### config.mk
export PLATFORM = ihp-sg13g2
export DESIGN_NAME = gear_shifter
export DESIGN_NICKNAME = d
export VERILOG_FILES = /design/src/rtl/gear_pkg.sv /design/src/rtl/gear_prio_enc.sv /design/src/rtl/gear_shifter.sv
export SDC_FILE = /design/constraint.sdc
export NUM_CORES = 1
export LEC_CHECK = 0
export CORE_AREA = 20 20 99 102
export CTS_BUF_LIST = sg13g2_buf_16
export DETAILED_ROUTE_END_ITERATION = 16
export DIE_AREA = 0 0 119 122
export DONT_BUFFER_PORTS = 1
export PLACE_DENSITY = 0.39
export SETUP_SLACK_MARGIN = 0.15
export SLEW_MARGIN = 0
export SYNTH_ARGS = -nofsm -noshare
export SYNTH_HDL_FRONTEND = slang
export SYNTH_SLANG_ARGS = --single-unit
### constraint.sdc
create_clock -name clk -period 1.2 [get_ports clk]
set_clock_uncertainty 0.1 [all_clocks]
set_input_delay 0.06 -clock clk [delete_from_list [all_inputs] [get_ports clk]]
set_output_delay 0.06 -clock clk [all_outputs]
set_load 0.005 [all_outputs]
### src/rtl/gear_pkg.sv
// Shared types and default parameters for the gear shifter.
package gear_pkg;

    typedef enum logic {
        IDLE  = 1'b0,
        SHIFT = 1'b1
    } state_e;

    localparam int N_DEF        = 4;
    localparam int DEBOUNCE_DEF = 2;
    localparam int DWELL_DEF    = 3;

    // Width of a counter that must hold values 0..max.
    function automatic int cnt_w(input int max);
        return (max < 1) ? 1 : $clog2(max + 1);
    endfunction

endpackage

### src/rtl/gear_prio_enc.sv
// Combinational N-to-W highest-bit priority encoder with any-bit flag.
module gear_prio_enc #(
    parameter int N = 4,
    parameter int W = $clog2(N)
) (
    input  logic [N-1:0] req_i,
    output logic [W-1:0] idx_o,
    output logic         any_o
);

    always_comb begin
        idx_o = '0;
        any_o = 1'b0;
        for (int i = 0; i < N; i++) begin
            if (req_i[i]) begin
                idx_o = W'(i);
                any_o = 1'b1;
            end
        end
    end

endmodule

### src/rtl/gear_shifter.sv
// Debounced lever-to-gear controller that walks the gear one step
// at a time toward the accepted target with a fixed dwell.
module gear_shifter
    import gear_pkg::*;
#(
    parameter int N        = N_DEF,
    parameter int W        = $clog2(N),
    parameter int DEBOUNCE = DEBOUNCE_DEF,
    parameter int DWELL    = DWELL_DEF
) (
    input  logic         clk,
    input  logic         rst,
    input  logic         en,
    input  logic [N-1:0] req,
    output logic [W-1:0] gear,
    output logic [W-1:0] target,
    output logic         valid,
    output logic         shifting,
    output logic         up_pulse,
    output logic         dn_pulse
);

    localparam int CW = cnt_w(DEBOUNCE);
    localparam int DW = cnt_w(DWELL);
    localparam logic [CW-1:0] DB_MAX = CW'(DEBOUNCE);
    localparam logic [DW-1:0] DW_MAX = DW'(DWELL);

    logic [W-1:0]  c;
    logic          any;

    logic [W-1:0]  cand_q, cand_d;
    logic [CW-1:0] cnt_q, cnt_d;
    logic          valid_q, valid_d;
    logic [W-1:0]  target_q, target_d;
    logic [W-1:0]  gear_q, gear_d;
    logic [DW-1:0] dwell_q, dwell_d;
    state_e        state_q, state_d;
    logic          up_q, up_d;
    logic          dn_q, dn_d;

    gear_prio_enc #(
        .N (N),
        .W (W)
    ) u_enc (
        .req_i (req),
        .idx_o (c),
        .any_o (any)
    );

    always_comb begin
        cand_d   = cand_q;
        cnt_d    = cnt_q;
        valid_d  = valid_q;
        target_d = target_q;
        if (en) begin
            valid_d = any;
            if (!any) begin
                cnt_d = '0;
            end else begin
                cand_d = c;
                // A sample only extends the run if the last one was live.
                if (valid_q && c == cand_q) begin
                    if (cnt_q != DB_MAX) begin
                        cnt_d = cnt_q + 1'b1;
                    end
                end else begin
                    cnt_d = CW'(1);
                end
                if (cnt_d == DB_MAX && c != target_q) begin
                    target_d = c;
                end
            end
        end
    end

    always_comb begin
        state_d = state_q;
        gear_d  = gear_q;
        dwell_d = dwell_q;
        up_d    = 1'b0;
        dn_d    = 1'b0;
        if (en) begin
            unique case (state_q)
                IDLE: begin
                    if (target_d != gear_q) begin
                        state_d = SHIFT;
                        dwell_d = '0;
                    end
                end
                SHIFT: begin
                    dwell_d = dwell_q + 1'b1;
                    if (target_q == gear_q) begin
                        state_d = IDLE;
                        dwell_d = '0;
                    end else if (dwell_d == DW_MAX) begin
                        dwell_d = '0;
                        if (target_q > gear_q) begin
                            gear_d = gear_q + 1'b1;
                            up_d   = 1'b1;
                        end else begin
                            gear_d = gear_q - 1'b1;
                            dn_d   = 1'b1;
                        end
                        if (gear_d == target_d) begin
                            state_d = IDLE;
                        end
                    end
                end
                default: state_d = IDLE;
            endcase
        end
    end

    always_ff @(posedge clk or posedge rst) begin
        if (rst) begin
            cand_q   <= '0;
            cnt_q    <= '0;
            valid_q  <= 1'b0;
            target_q <= '0;
            gear_q   <= '0;
            dwell_q  <= '0;
            state_q  <= IDLE;
            up_q     <= 1'b0;
            dn_q     <= 1'b0;
        end else begin
            cand_q   <= cand_d;
            cnt_q    <= cnt_d;
            valid_q  <= valid_d;
            target_q <= target_d;
            gear_q   <= gear_d;
            dwell_q  <= dwell_d;
            state_q  <= state_d;
            up_q     <= up_d;
            dn_q     <= dn_d;
        end
    end

    assign gear     = gear_q;
    assign target   = target_q;
    assign valid    = valid_q;
    assign shifting = (state_q == SHIFT);
    assign up_pulse = up_q;
    assign dn_pulse = dn_q;

endmodule

### ihp-sg13g2_excerpts/config.mk
# Some lines of ihp-sg13g2/config.mk
# A value set with ?= is a default, which the design's own settings replace.
export DONT_USE_CELLS += \
sg13g2_lgcp_1 \
sg13g2_sighold \
sg13g2_slgcp_1 \
sg13g2_dfrbp_2
export CORE_MARGIN ?= 17.5
export PLACE_DENSITY ?= 0.65
export MIN_ROUTING_LAYER    ?= Metal2
export MAX_ROUTING_LAYER    ?= Metal5
### ihp-sg13g2_excerpts/tech.lef
# Some lines of ihp-sg13g2/lef/sg13g2_tech.lef
LAYER Metal1
  TYPE ROUTING ;
  DIRECTION HORIZONTAL ;
  PITCH 0.42 ;
  WIDTH 0.16 ;
END Metal1
LAYER Metal2
  TYPE ROUTING ;
  DIRECTION VERTICAL ;
  PITCH 0.48 ;
  WIDTH 0.20 ;
END Metal2
LAYER Metal3
  TYPE ROUTING ;
  DIRECTION HORIZONTAL ;
  PITCH 0.42 ;
  WIDTH 0.20 ;
END Metal3
LAYER Metal4
  TYPE ROUTING ;
  DIRECTION VERTICAL ;
  PITCH 0.48 ;
  WIDTH 0.20 ;
END Metal4
LAYER Metal5
  TYPE ROUTING ;
  DIRECTION HORIZONTAL ;
  PITCH 0.42 ;
  WIDTH 0.20 ;
END Metal5
# Some lines of ihp-sg13g2/lef/sg13g2_stdcell.lef
SITE CoreSite
  CLASS CORE ;
  SIZE 0.48 BY 3.78 ;
END CoreSite
### ihp-sg13g2_excerpts/setRC.tcl
# Some lines of ihp-sg13g2/setRC.tcl
# Resistance in kohm and capacitance in pF, per um of wire. Final timing uses extracted values instead.
set_layer_rc -layer Metal2 -resistance 2.53519E-03 -capacitance 1.69121E-04
set_layer_rc -layer Metal3 -resistance 1.54329E-03 -capacitance 1.82832E-04
set_layer_rc -layer Metal4 -resistance 6.31424E-04 -capacitance 1.66454E-04
set_layer_rc -layer Metal5 -resistance 6.84051E-04 -capacitance 8.57431E-05
set_wire_rc -signal -resistance 2.07259E-03 -capacitance 1.73072E-04
set_wire_rc -clock -resistance 2.48603E-03 -capacitance 1.44812E-04
### ihp-sg13g2_excerpts/cells.lib
/* Excerpt of the cell library that the flow read, with its values unchanged. It holds, for a
   selection of cell families, the type with the most total area after synthesis of run 1. Some
   cells of the worst setup path after synthesis of run 1 are included. Some of that path's arcs
   have their delay table, with only the index points near the path's slews and loads. Of an arc's
   conditions, only those that set its delay on the path are kept. Other cells, attributes and
   tables are omitted. */
/* ihp-sg13g2/lib/sg13g2_stdcell_typ_1p20V_25C.lib */
library (sg13g2_stdcell_typ_1p20V_25C) {
  delay_model : table_lookup;
  capacitive_load_unit (1,pf);
  leakage_power_unit : "1pW";
  time_unit : "1ns";
  voltage_unit : "1V";
  nom_temperature : 25;
  nom_voltage : 1.2;
  operating_conditions (sg13g2_stdcell_typ_1p20V_25C) {
    process : 1;
    temperature : 25;
    voltage : 1.2;
  }
  lu_table_template (TIMING_DELAY_7x7ds1) {
    variable_1 : input_net_transition;
    variable_2 : total_output_net_capacitance;
  }
  cell (sg13g2_a21o_1) {
    area : 12.7008;
    pin (X) {
      direction : "output";
      function : "((A1*A2)+B1)";
      max_capacitance : 0.3;
      timing () {
        related_pin : "A2";
        timing_sense : positive_unate;
        timing_type : combinational;
        when : "!B1";
        cell_fall (TIMING_DELAY_7x7ds1) {
          index_1 ("0.0186, 0.0966");
          index_2 ("0.001, 0.0234");
          values ( \
            "0.100553, 0.165033", \
            "0.131804, 0.196942" \
          );
        }
      }
    }
    pin (A1) {
      direction : "input";
      capacitance : 0.00271758;
    }
    pin (A2) {
      direction : "input";
      capacitance : 0.00280734;
    }
    pin (B1) {
      direction : "input";
      capacitance : 0.00263163;
    }
  }
  cell (sg13g2_a21oi_1) {
    area : 9.072;
    cell_leakage_power : 114.477;
    pin (Y) {
      direction : "output";
      function : "!((A1*A2)+B1)";
      max_capacitance : 0.3;
    }
    pin (A1) {
      direction : "input";
      capacitance : 0.00301392;
    }
    pin (A2) {
      direction : "input";
      capacitance : 0.00304949;
    }
    pin (B1) {
      direction : "input";
      capacitance : 0.00287829;
    }
  }
  cell (sg13g2_and4_2) {
    area : 16.3296;
    pin (X) {
      direction : "output";
      function : "(A*B*C*D)";
      max_capacitance : 0.6;
      timing () {
        related_pin : "A";
        timing_sense : positive_unate;
        timing_type : combinational;
        cell_fall (TIMING_DELAY_7x7ds1) {
          index_1 ("0.0186, 0.0966");
          index_2 ("0.001, 0.0468");
          values ( \
            "0.0757996, 0.141523", \
            "0.115365, 0.182111" \
          );
        }
      }
    }
    pin (A) {
      direction : "input";
      capacitance : 0.00237367;
    }
    pin (B) {
      direction : "input";
      capacitance : 0.00249258;
    }
    pin (C) {
      direction : "input";
      capacitance : 0.00249039;
    }
    pin (D) {
      direction : "input";
      capacitance : 0.0024971;
    }
  }
  cell (sg13g2_buf_8) {
    area : 23.5872;
    cell_leakage_power : 692.69;
    pin (X) {
      direction : "output";
      function : "A";
      max_capacitance : 2.4;
    }
    pin (A) {
      direction : "input";
      capacitance : 0.00856578;
    }
  }
  cell (sg13g2_dfrbpq_1) {
    area : 48.9888;
    cell_leakage_power : 510.516;
    pin (Q) {
      direction : "output";
      function : "IQ";
      max_capacitance : 0.3;
      timing () {
        related_pin : "CLK";
        timing_sense : non_unate;
        timing_type : rising_edge;
        cell_fall (TIMING_DELAY_7x7ds1) {
          index_1 ("0.0186, 0.0966");
          index_2 ("0.001, 0.0234");
          values ( \
            "0.154285, 0.209118", \
            "0.191894, 0.246853" \
          );
        }
      }
    }
    pin (CLK) {
      direction : "input";
      capacitance : 0.00276968;
    }
    pin (D) {
      direction : "input";
      capacitance : 0.00141962;
    }
    pin (RESET_B) {
      direction : "input";
      capacitance : 0.00508666;
    }
    ff (IQ,IQN) {
      clear : "RESET_B'";
      clocked_on : "CLK";
      next_state : "D";
    }
  }
  cell (sg13g2_nand3_1) {
    area : 9.072;
    pin (Y) {
      direction : "output";
      function : "!(A*B*C)";
      max_capacitance : 0.3;
      timing () {
        related_pin : "C";
        timing_sense : negative_unate;
        timing_type : combinational;
        cell_fall (TIMING_DELAY_7x7ds1) {
          index_1 ("0.0186, 0.0966");
          index_2 ("0.001, 0.0234");
          values ( \
            "0.0571511, 0.192513", \
            "0.0828929, 0.223763" \
          );
        }
      }
    }
    pin (A) {
      direction : "input";
      capacitance : 0.00287977;
    }
    pin (B) {
      direction : "input";
      capacitance : 0.00300949;
    }
    pin (C) {
      direction : "input";
      capacitance : 0.00297917;
    }
  }
  cell (sg13g2_o21ai_1) {
    area : 9.072;
    cell_leakage_power : 126.64;
    pin (Y) {
      direction : "output";
      function : "!((A1+A2)*B1)";
      max_capacitance : 0.3;
    }
    pin (A1) {
      direction : "input";
      capacitance : 0.00337155;
    }
    pin (A2) {
      direction : "input";
      capacitance : 0.0033406;
    }
    pin (B1) {
      direction : "input";
      capacitance : 0.00320963;
    }
  }
  cell (sg13g2_or3_1) {
    area : 12.7008;
    pin (X) {
      direction : "output";
      function : "(A+B+C)";
      max_capacitance : 0.3;
      timing () {
        related_pin : "C";
        timing_sense : positive_unate;
        timing_type : combinational;
        cell_fall (TIMING_DELAY_7x7ds1) {
          index_1 ("0.0186, 0.0966");
          index_2 ("0.001, 0.0234, 0.039");
          values ( \
            "0.11264, 0.18736, 0.225768", \
            "0.141305, 0.216676, 0.254781" \
          );
        }
      }
    }
    pin (A) {
      direction : "input";
      capacitance : 0.00259423;
    }
    pin (B) {
      direction : "input";
      capacitance : 0.00252763;
    }
    pin (C) {
      direction : "input";
      capacitance : 0.00240308;
    }
  }
  cell (sg13g2_xnor2_1) {
    area : 14.5152;
    cell_leakage_power : 194.767;
    pin (Y) {
      direction : "output";
      function : "!(A^B)";
      max_capacitance : 0.3;
      timing () {
        related_pin : "B";
        timing_sense : positive_unate;
        timing_type : combinational;
        when : "A";
        cell_fall (TIMING_DELAY_7x7ds1) {
          index_1 ("0.0186, 0.0966, 0.174");
          index_2 ("0.001, 0.0234, 0.039");
          values ( \
            "0.0719399, 0.16319, 0.226812", \
            "0.103958, 0.197621, 0.261463", \
            "0.124748, 0.219568, 0.283388" \
          );
        }
      }
    }
    pin (A) {
      direction : "input";
      capacitance : 0.00562179;
    }
    pin (B) {
      direction : "input";
      capacitance : 0.00508831;
    }
  }
}
# Use of the excerpt's cells after synthesis of run 1
synth_cells_by_type:
  columns: ["cell_type", "n", "area_um2"]
  rows:
  - ["dfrbpq_1", 14, 685.8]
  - ["o21ai_1", 15, 136.1]
  - ["a21oi_1", 8, 72.6]
  - ["buf_8", 3, 70.8]
  - ["xnor2_1", 4, 58.1]
  - ["nand3_1", 6, 54.4]
  - ["a21o_1", 2, 25.4]
  - ["or3_1", 2, 25.4]
  - ["and4_2", 1, 16.3]
  - ["types not in the excerpt (16)", 41, 370.1]
  - ["all cells", 96, 1514.9]

# Slew, load and delay along the worst setup path after synthesis of run 1
# OpenSTA, ideal clock, no wires.
synth_path_start:
  kind: "reg2reg"
  launch_clock_arrival_ns: 0.0000
synth_path_arcs:
  columns: ["cell_type", "arc", "edge_in_out", "in_slew_ns", "load_cap_pF", "arc_delay_ns", "out_arrival_ns"]
  rows:
  - ["dfrbpq_1", "CLK -> Q", "rise -> fall", 0.0000, 0.0087, 0.1640, 0.1640]
  - ["or3_1", "A -> X", "fall -> fall", 0.0364, 0.0058, 0.1551, 0.3191]
  - ["a21o_1", "A2 -> X", "fall -> fall", 0.0424, 0.0091, 0.1335, 0.4527]
  - ["o21ai_1", "A2 -> Y", "fall -> rise", 0.0455, 0.0031, 0.0836, 0.5363]
  - ["nand3_1", "C -> Y", "rise -> fall", 0.0712, 0.0121, 0.1433, 0.6796]
  - ["xnor2_1", "B -> Y", "fall -> fall", 0.1237, 0.0023, 0.1167, 0.7964]
  - ["or3_1", "C -> X", "fall -> fall", 0.0390, 0.0086, 0.1455, 0.9418]
  - ["and4_2", "A -> X", "fall -> fall", 0.0510, 0.0014, 0.0929, 1.0347]
synth_path_end:
  t_arrival_ns: 1.0347
  t_required_ns: 0.9814
  setup_slack_ns: -0.0533

==> results of run 1 <==
placed cells by master (no fill, tap or decap):
cell	count
a21o_1	2
a21oi_1	7
a21oi_2	1
a22oi_1	2
and2_1	1
and4_2	1
buf_1	19
buf_16	3
buf_2	2
dfrbpq_1	14
dlygate4sd3_1	1
inv_1	9
inv_2	1
mux2_1	1
nand2_1	5
nand2b_1	2
nand3_1	6
nand4_1	2
nor2_1	3
nor2_2	1
nor2b_1	2
nor2b_2	1
nor3_1	1
nor3_2	2
nor4_1	1
nor4_2	1
o21ai_1	15
or2_1	1
or2_2	2
or3_1	2
or3_2	2
xnor2_1	4
xor2_1	1
Yosys cell counts (3+ instances only):
library cell / count / area [um2]
o21ai_1: 15 / 136
dfrbpq_1: 14 / 686
inv_1: 10 / 54.4
a21oi_1: 8 / 72.6
nand3_1: 6 / 54.4
nand2_1: 5 / 36.3
nor2_1: 4 / 29.0
xnor2_1: 4 / 58.1
buf_8: 3 / 70.8
nor2b_1: 3 / 27.2
nor3_1: 3 / 27.2
layout make-up:
class / count / area, um2
clock buffers: 3 / 136
flip-flops and latches: 14 / 686
multi-input cells: 69 / 731
fillers: 408 / 4170
repair buffers: 22 / 172
inverters: 10 / 56.2
worst max-delay path: stages (launching register included):
cell	delay, ps
dfrbpq_1	170
buf_2	80
o21ai_1	60
a21o_1	150
o21ai_1	90
nand3_1	130
buf_1	110
xnor2_1	90
nand3_1	50
and4_2	180
metal layers:
layer	vias to the layer above	share of wire [%]
Metal5	-	0
Metal3	0	46
Metal2	321	54
Metal1	396	-
Metal4	0	0
power groups by stage:
| stage | sequential (uW) | clock (uW) | combinational (uW) |
|---|---|---|---|
| after floorplan | 759 | 0 | 187 |
| after CTS | 763 | 509 | 260 |
| after global placement | 766 | 0 | 243 |
| final | 766 | 499 | 265 |
| after global routing | 774 | 524 | 302 |
| after detailed placement | 767 | 0 | 244 |
how the worst max path moves through the flow:
stage                             endpoint  slack, ps  cells after the start
CTS                 dwell_q[1]$_DFFE_PP0P_       -150                      8
floorplan             shifting$_DFFE_PP0P_        -40                      7
detailed placement  dwell_q[1]$_DFFE_PP0P_       -140                      7
global placement      shifting$_DFFE_PP0P_       -150                      7
finish                shifting$_DFFE_PP0P_       -130                      9
global route        dwell_q[1]$_DFFE_PP0P_       -260                      8
per-stage QoR:
step | setup TNS, ps | setup slack (ps) | cell area [um2] | std cells | total power [uW]
2_1_floorplan | -93.2 | -41.1 | 1520 | 96 | 946
3_3_place_gp | -391 | -146 | 1550 | 108 | 1010
3_5_place_dp | -366 | -137 | 1550 | 108 | 1010
4_1_cts | -385 | -147 | 1750 | 117 | 1530
5_1_grt | -733 | -259 | 1780 | 118 | 1600
6_report | -327 | -131 | 1780 | 118 | 1530
timing repair:
action | 4_1_cts | 5_1_grt
setup buffers | 5 | 1
pin swaps | 7 | 8
endpoints found under the hold margin | 3 | 0
gates resized for setup | 1 | 6
setup endpoints to repair | 4 | 7
hold buffers | 1 | 0
cell families (layout without fill, tap and decap cells):
| group | after synthesis | count (layout) |
|---|---|---|
| AOI/OAI and AO/OA | 27 | 27 |
| and+or+nand+nor | 36 | 36 |
| muxes | 1 | 1 |
| xor gates and xnor gates | 5 | 5 |
| buffers and inverters | 13 | 35 |
| DFF | 14 | 14 |
registers in the layout, summed over array words and instances (netlist names):
register  count
target        2
cand_q        2
dn_pulse      1
valid         1
shifting      1
up_pulse      1
dwell_q       2
gear          2
cnt_q         2
==> flow_metrics.py, run 1 <==
metrics = {
    "power_and_ir_drop": {
        "switching_share_pct": 21.5,
        "p_leak_uw": 0.268,
        "internal_power_uw": 1200,
        "pwr-share-clk_pct": 32.6,
        "power.density_mw_per_mm2": 859,
        "pwr-share-comb_pct": 17.3,
        "p_seq_share_pct": 50.1,
        "vdd_ir_drop_max_mv": 2.21,
        "p_switching_uw": 329,
    },
    "synthesis": {
        "ys_warn_count": 1,
        "synth-main-ff-cell": "dfrbpq_1",
        "synth_comb_area_leader": "simple AND/OR/NAND/NOR gates",
        "synth_nets": 103,
        "synthCells": 96,
        "synthDistinctLibCells": 25,
        "syn_area_mm2": 0.00152,
        "synthXorXnorAreaFrac_pct": 4.79,
        "synth-compound-area-share_pct": 16.9,
        "synth_mux_area_share_pct": 1.20,
        "synth.avg_cell_area_um2": 15.8,
        "ys_seq_elements": 14,
        "yosysSeqAreaShare_pct": 45.3,
        "synth-simple-area-share_pct": 23.6,
    },
    "timing": {
        "drv_slew": 0,
        "finalCriticalPeriod_ps": 1330,
        "finalSetupViolations": 3,
        "setup_ws_ps": -131,
        "slew_headroom_pct": 91.5,
        "drv_fanout": 0,
        "hold_slack_ps": 9.24,
        "hold_violations": 0,
        "tightest_slew_ps": 212,
        "rsz0062_at_grt": "yes",
        "fmax_mhz": 752,
        "finalCritPeriodShare_pct": 111,
    },
    "detailed_routing": {
        "metal4WireLength_um": 0,
        "wirelength_um": 2910,
        "drc": 0,
        "postRouteAntennaNets": 0,
        "post_drt_wl_per_cell_um": 24.7,
        "initialDrtViolationCount": 17,
        "dr_wl_metal3_um": 1350,
        "vias_per_cell": 6.08,
        "wl_metal2_um": 1560,
        "vias": 717,
        "dr.pass1.iters": 4,
    },
    "floorplanning": {
        "die_w_um": 119,
        "die_area_mm2": 0.0145,
        "initial_utilization_pct": 25.5,
        "taps": 0,
        "die_h_um": 122,
        "core_mm2": 0.00595,
        "rows": 20,
        "io_pins": 15,
    },
    "grt": {
        "grt_max_degree": 10,
        "grt-ovfl-total": 0,
        "antenna_found_initial": 0,
        "gr-usage-metal4_pct": 0,
        "grt_pass1_wl_um": 4490,
        "grt_use_metal3_pct": 4.73,
        "metal2_usage_pct": 7.42,
        "top_usage_layer": "Metal2",
        "grtUsageTotal_pct": 2.94,
        "first_global_vias": 707,
    },
    "clock_tree": {
        "htreeDepth": 1,
        "cts_made_buffers": 3,
        "cts_buffer_depth": 2,
        "clkSlewWorstSetupHoldPaths_ps": 20,
        "cts_sinks": 14,
        "cts_tree": "built",
        "cts_root_buf": "buf_16",
        "clk_latency_ps": 120,
    },
    "run_status": {
        "status": "finished, violations left",
        "failed_checks": "setup timing",
    },
    "setup_path": {
        "rrSetupSlack_ps": -130,
        "worstSetupStartpoint": "cand_q[1]$_DFFE_PP0P_",
        "cp_max_fo": 3,
        "cp-start-kind": "flop",
        "critPathKind": "reg2reg",
        "worstRegToRegCells": 9,
        "critPathCaptureType": "flop",
        "cp_data_arrival_time_ps": 1230,
        "reg2reg_to": "shifting$_DFFE_PP0P_",
        "r2r-start": "cand_q[1]$_DFFE_PP0P_",
        "worstPathRequired_ps": 1100,
    },
    "place": {
        "port_buffers": 0,
        "dp_hpwl_um": 2180,
        "globalplace.congestion": 0.476,
    },
    "finish": {
        "n_antenna_cell": 0,
        "areaGrowthSynthToFinish_pct": 17.6,
        "utilization_pct": 29.9,
        "drive_above_1_share_pct": 14.4,
        "nets": 127,
    },
    "worst_hold_path": {
        "min_path_type": "in2reg",
        "hold_path_end": "valid$_DFFE_PP0P_",
        "whs_path_depth": 2,
        "worstHoldStart": "en",
    },
    "flow_run": {
        "cap_violations": 0,
    },
}
Power figures use the tool's default switching activity.
==> run 2: changes to the inputs <==
CORE_AREA = 20 20 83 86   (was 20 20 99 102)
DIE_AREA = 0 0 103 106   (was 0 0 119 122)
PLACE_DENSITY = 0.56   (was 0.39)
==> run 2 against run 1 <==
  * The flow still finishes with violations (setup timing)
  * Largest power group unchanged
  * Sequential power is 0.8% higher
  * Sequential share of layout area is 0.84 points higher
  * Critical path type unchanged
  * Non-clock buffer count is 4 lower
  * Register-to-register slack hardly changed
  * Critical path depth is 2 lower
  * Maximum frequency is 0.84% lower
  * First-iteration DRC count is 24% higher
  * Via count is 3.1% higher
  * Critical endpoint is now dwell_q[1]$_DFFE_PP0P_
==> flow_metrics.py, run 2 (same netlist as run 1, synthesis figures left out) <==
metrics = {
    "setup_path": {
        "worstPathCellList": "or3_1 -> a21o_1 -> o21ai_1 -> nand3_1 -> xnor2_1 -> or3_1 -> o21ai_1",
        "cp-start-kind": "flop",
        "critPathKind": "reg2reg",
        "slowest_delay_ps": 170,
        "cp_max_fo": 3,
        "worstPathRequired_ps": 1090,
        "crit_slowest_cell": "dfrbpq_1",
        "critPathCaptureType": "flop",
        "cp_data_arrival_time_ps": 1230,
    },
    "clock_tree": {
        "clk_latency_ps": 120,
        "clkSlewWorstSetupHoldPaths_ps": 20,
        "htreeDepth": 1,
        "cts_sinks": 14,
        "cts_root_buf": "buf_16",
        "cts_buffer_depth": 2,
        "cts_tree": "built",
        "cts_made_buffers": 3,
    },
    "power_and_ir_drop": {
        "vdd_ir_drop_max_mv": 6.28,
        "pwr-share-comb_pct": 15.8,
        "internal_power_uw": 1190,
        "p_leak_uw": 0.137,
        "pwr-share-clk_pct": 33.1,
        "p_seq_share_pct": 51.2,
        "power.density_mw_per_mm2": 865,
        "switching_share_pct": 21.0,
        "p_switching_uw": 317,
    },
    "floorplanning": {
        "core_mm2": 0.00377,
        "io_pins": 15,
        "rows": 16,
        "die_h_um": 106,
        "initial_utilization_pct": 40.1,
        "taps": 0,
        "die_w_um": 103,
        "die_area_mm2": 0.0109,
    },
    "grt": {
        "grt_max_degree": 10,
        "antenna_found_initial": 0,
        "grt-ovfl-total": 0,
        "first_global_vias": 720,
        "grtUsageTotal_pct": 3.75,
        "grt_pass1_wl_um": 4460,
    },
    "worst_hold_path": {
        "min_path_type": "in2reg",
    },
    "place": {
        "place_ws_ps": -154,
        "port_buffers": 0,
        "globalplace.congestion": 0.478,
        "dp_hpwl_um": 2040,
    },
    "finish": {
        "final_cell_mix": "o21ai_1, buf_1, dfrbpq_1",
        "drive_above_1_share_pct": 12.3,
        "n_antenna_cell": 0,
        "areaGrowthSynthToFinish_pct": 15.1,
        "utilization_pct": 46.2,
        "nets": 123,
    },
    "detailed_routing": {
        "vias": 739,
        "dr.pass1.iters": 4,
        "post_drt_wl_per_cell_um": 23.6,
        "vias_per_cell": 6.48,
        "wirelength_um": 2690,
        "drc": 0,
        "initialDrtViolationCount": 21,
        "postRouteAntennaNets": 0,
    },
    "run_status": {
        "failed_checks": "setup timing",
        "status": "finished, violations left",
    },
    "timing": {
        "rsz0062_at_grt": "yes",
        "slew_headroom_pct": 92.6,
        "finalSetupViolations": 3,
        "hold_violations": 0,
        "fmax_mhz": 745,
        "finalCriticalPeriod_ps": 1340,
        "setup_tns_ps": -406,
        "tightest_slew_ps": 184,
        "hold_slack_ps": 23.8,
        "drv_fanout": 0,
        "drv_slew": 0,
        "finalCritPeriodShare_pct": 112,
        "setup_ws_ps": -142,
    },
    "flow_run": {
        "cap_violations": 0,
    },
}
run 2: power by group through the flow:
stage	Clock (uW)	Sequential, uW	Combinational (uW)
2_1_floorplan	0	759	187
3_3_place_gp	0	776	217
3_5_place_dp	0	779	221
4_1_cts	506	774	228
5_1_grt	527	780	273
6_report	499	772	238
run 2: area by class of cell:
type	instances	area, um2
fillers	227	2030
multi-input cells	69	724
flip-flops and latches	14	686
repair buffers	18	143
clock buffers	3	136
inverters	10	54.4
run 2: per-layer routing:
layer   global-route usage, %  wire length, um  vias up
Metal5                      0                0        -
Metal4                      0               40        0
Metal3                   5.69             1170       18
Metal2                   9.93             1480      337
Metal1                      -                -      384
run 2: worst max-delay path: cells and delay by family (launching register included):
| family | cells | cell delay [ps] |
|---|---|---|
| and+or+nand+nor | 3 | 470 |
| AOI/OAI and AO/OA | 3 | 340 |
| DFF | 1 | 170 |
| xor gates and xnor gates | 1 | 130 |
run 2: stage by stage:
stage | total power, uW | std cells | cell area [um2]
after floorplan | 946 | 96 | 1520
after global placement | 993 | 107 | 1550
after CTS | 1510 | 113 | 1710
after detailed placement | 999 | 107 | 1550
final | 1510 | 114 | 1740
after global routing | 1580 | 114 | 1740
run 2: worst paths after layout:
check,endpoint,cells after the start,from,slack (ps)
worst min-delay path,valid$_DFFE_PP0P_,2,en,20
worst max-delay path,dwell_q[1]$_DFFE_PP0P_,7,cand_q[1]$_DFFE_PP0P_,-140
worst max register to register,dwell_q[1]$_DFFE_PP0P_,7,cand_q[1]$_DFFE_PP0P_,-140
worst min register to register,dwell_q[0]$_DFFE_PP0P_,2,dwell_q[0]$_DFFE_PP0P_,210
min in group asynchronous,dwell_q[0]$_DFFE_PP0P_,1,rst,120
max in group asynchronous,target[0]$_DFF_PP0_,2,rst,670
run 2: timing repair:
| action | 4_1_cts | 5_1_grt |
|---|---|---|
| pin swaps | 0 | 1 |
| hold buffers | 1 | 0 |
| endpoints found under the hold margin | 3 | 0 |
| setup endpoints to repair | 3 | 7 |
| setup buffers | 2 | 1 |
| resized for setup | 0 | 4 |
==> run 3: changes to the inputs <==
CTS_CLUSTER_DIAMETER = 40   (was not set)
REMOVE_ABC_BUFFERS = 1   (was not set)
==> run 3 against run 2 <==
  * The flow still finishes with violations (setup timing)
  * Via count is 1.6% lower
  * Flip-flop and latch count is the same
  * Maximum frequency down 3.7%
  * Routed wire length rose by 1.2%
  * Largest power group unchanged
==> flow_metrics.py, run 3 (same netlist as run 1, synthesis figures left out) <==
metrics = {
    "place": {
        "port_buffers": 0,
        "dp_hpwl_um": 2010,
        "dp.cells": 107,
        "globalplace.congestion": 0.472,
        "place_ws_ps": -141,
    },
    "timing": {
        "slew_headroom_pct": 92.1,
        "finalCritPeriodShare_pct": 116,
        "finalCriticalPeriod_ps": 1390,
        "hold_slack_ps": 25.9,
        "drv_fanout": 0,
        "setup_ws_ps": -193,
        "fmax_mhz": 718,
        "drv_slew": 0,
        "rsz0062_at_grt": "yes",
        "finalSetupViolations": 3,
        "hold_violations": 0,
        "tightest_slew_ps": 198,
    },
    "grt": {
        "grt_max_degree": 10,
        "grtUsageTotal_pct": 3.81,
        "grt_pass1_wl_um": 4570,
        "antenna_found_initial": 0,
        "grt-ovfl-total": 0,
        "first_global_vias": 758,
    },
    "floorplanning": {
        "die_h_um": 106,
        "die_area_mm2": 0.0109,
        "io_pins": 15,
        "taps": 0,
        "core_mm2": 0.00377,
        "die_w_um": 103,
        "rows": 16,
        "initial_utilization_pct": 40.1,
    },
    "finish": {
        "nets": 128,
        "final_common_cell": "buf_1",
        "n_antenna_cell": 0,
        "utilization_pct": 47.3,
        "final_cells": 119,
        "final_cell_mix": "buf_1, o21ai_1, dfrbpq_1",
        "areaGrowthSynthToFinish_pct": 17.8,
        "drive_above_1_share_pct": 12.6,
    },
    "clock_tree": {
        "cts_tree": "built",
        "clk_latency_ps": 120,
        "clkSlewWorstSetupHoldPaths_ps": 20,
        "htreeDepth": 1,
        "cts_root_buf": "buf_16",
        "cts_made_buffers": 3,
        "cts_sinks": 14,
        "cts_buffer_depth": 2,
    },
    "detailed_routing": {
        "post_drt_wl_per_cell_um": 22.9,
        "vias": 727,
        "drc": 0,
        "postRouteAntennaNets": 0,
        "vias_per_cell": 6.11,
        "dr.pass1.iters": 4,
        "initialDrtViolationCount": 41,
        "wirelength_um": 2730,
    },
    "power_and_ir_drop": {
        "pwr-share-comb_pct": 16.5,
        "pwr-share-clk_pct": 32.5,
        "internal_power_uw": 1200,
        "p_leak_uw": 0.135,
        "switching_share_pct": 20.7,
        "vdd_ir_drop_max_mv": 6.00,
        "power.density_mw_per_mm2": 846,
        "p_switching_uw": 313,
        "p_seq_share_pct": 51.0,
    },
    "setup_path": {
        "cp_max_fo": 3,
        "crit_buf_inv": 1,
        "worstPathRequired_ps": 1100,
        "crit_slowest_cell": "and4_2",
        "cp_data_arrival_time_ps": 1300,
        "crit_family": "simple AND/OR/NAND/NOR gates",
        "critPathKind": "reg2reg",
        "crit_top_cell": "or3_1",
        "slowest_delay_ps": 190,
        "worstPathCellList": "or3_1 -> a21o_1 -> buf_1 -> o21ai_1 -> nand3_1 -> xnor2_1 -> or3_1 -> and4_2",
        "cp-start-kind": "flop",
        "critPathCaptureType": "flop",
    },
    "worst_hold_path": {
        "min_path_type": "in2reg",
    },
    "run_status": {
        "status": "finished, violations left",
        "failed_checks": "setup timing",
    },
    "flow_run": {
        "cap_violations": 0,
    },
}
==> run 3: repair_timing <==
item                       4_1_cts  5_1_grt
setup buffers                    5        3
pin swaps                       10        8
gates resized for setup          0        6
setup endpoints to repair        3        8
hold endpoints to repair         3        0
hold buffers                     1        0
==> run 3: stage by stage <==
stage	power [uW]	setup TNS (ps)	cell area (um2)
after CTS	1500	-378	1730
after detailed placement	991	-364	1550
after global routing	1580	-868	1790
final	1510	-520	1790
after global placement	986	-396	1550
after floorplan	928	-121	1440
==> run 3: worst paths after layout <==
kind	startpoint	endpoint	slack, ps	cells after the start
worst max register to register	cand_q[1]$_DFFE_PP0P_	shifting$_DFFE_PP0P_	-190	8
max in group asynchronous	rst	dn_pulse$_DFF_PP0_	660	2
worst max-delay path	cand_q[1]$_DFFE_PP0P_	shifting$_DFFE_PP0P_	-190	8
min in group asynchronous	rst	cnt_q[1]$_DFFE_PP0P_	100	1
worst min register to register	dwell_q[0]$_DFFE_PP0P_	dwell_q[0]$_DFFE_PP0P_	220	2
worst min-delay path	en	valid$_DFFE_PP0P_	30	2
==> run 3: final cells by class <==
type	count	area, um2
clock buffer	3	136
fill	220	1990
inverter	10	54.4
multi-input combinational	69	729
sequential	14	688
timing repair buffer	23	178
==> run 3: routing by layer <==
layer	wire length [um]	up-vias	global-route usage, %
Metal1	-	394	-
Metal2	1580	322	10.2
Metal3	1090	11	5.73
Metal4	56	0	0
Metal5	0	-	0
==> run 3: power by group through the flow <==
| stage | Combinational (uW) | Clock (uW) | Sequential [uW] |
|---|---|---|---|
| 6_report | 250 | 491 | 771 |
| 5_1_grt | 284 | 510 | 785 |
| 4_1_cts | 226 | 499 | 773 |
| 3_5_place_dp | 214 | 0 | 777 |
| 3_3_place_gp | 211 | 0 | 775 |
| 2_1_floorplan | 166 | 0 | 762 |
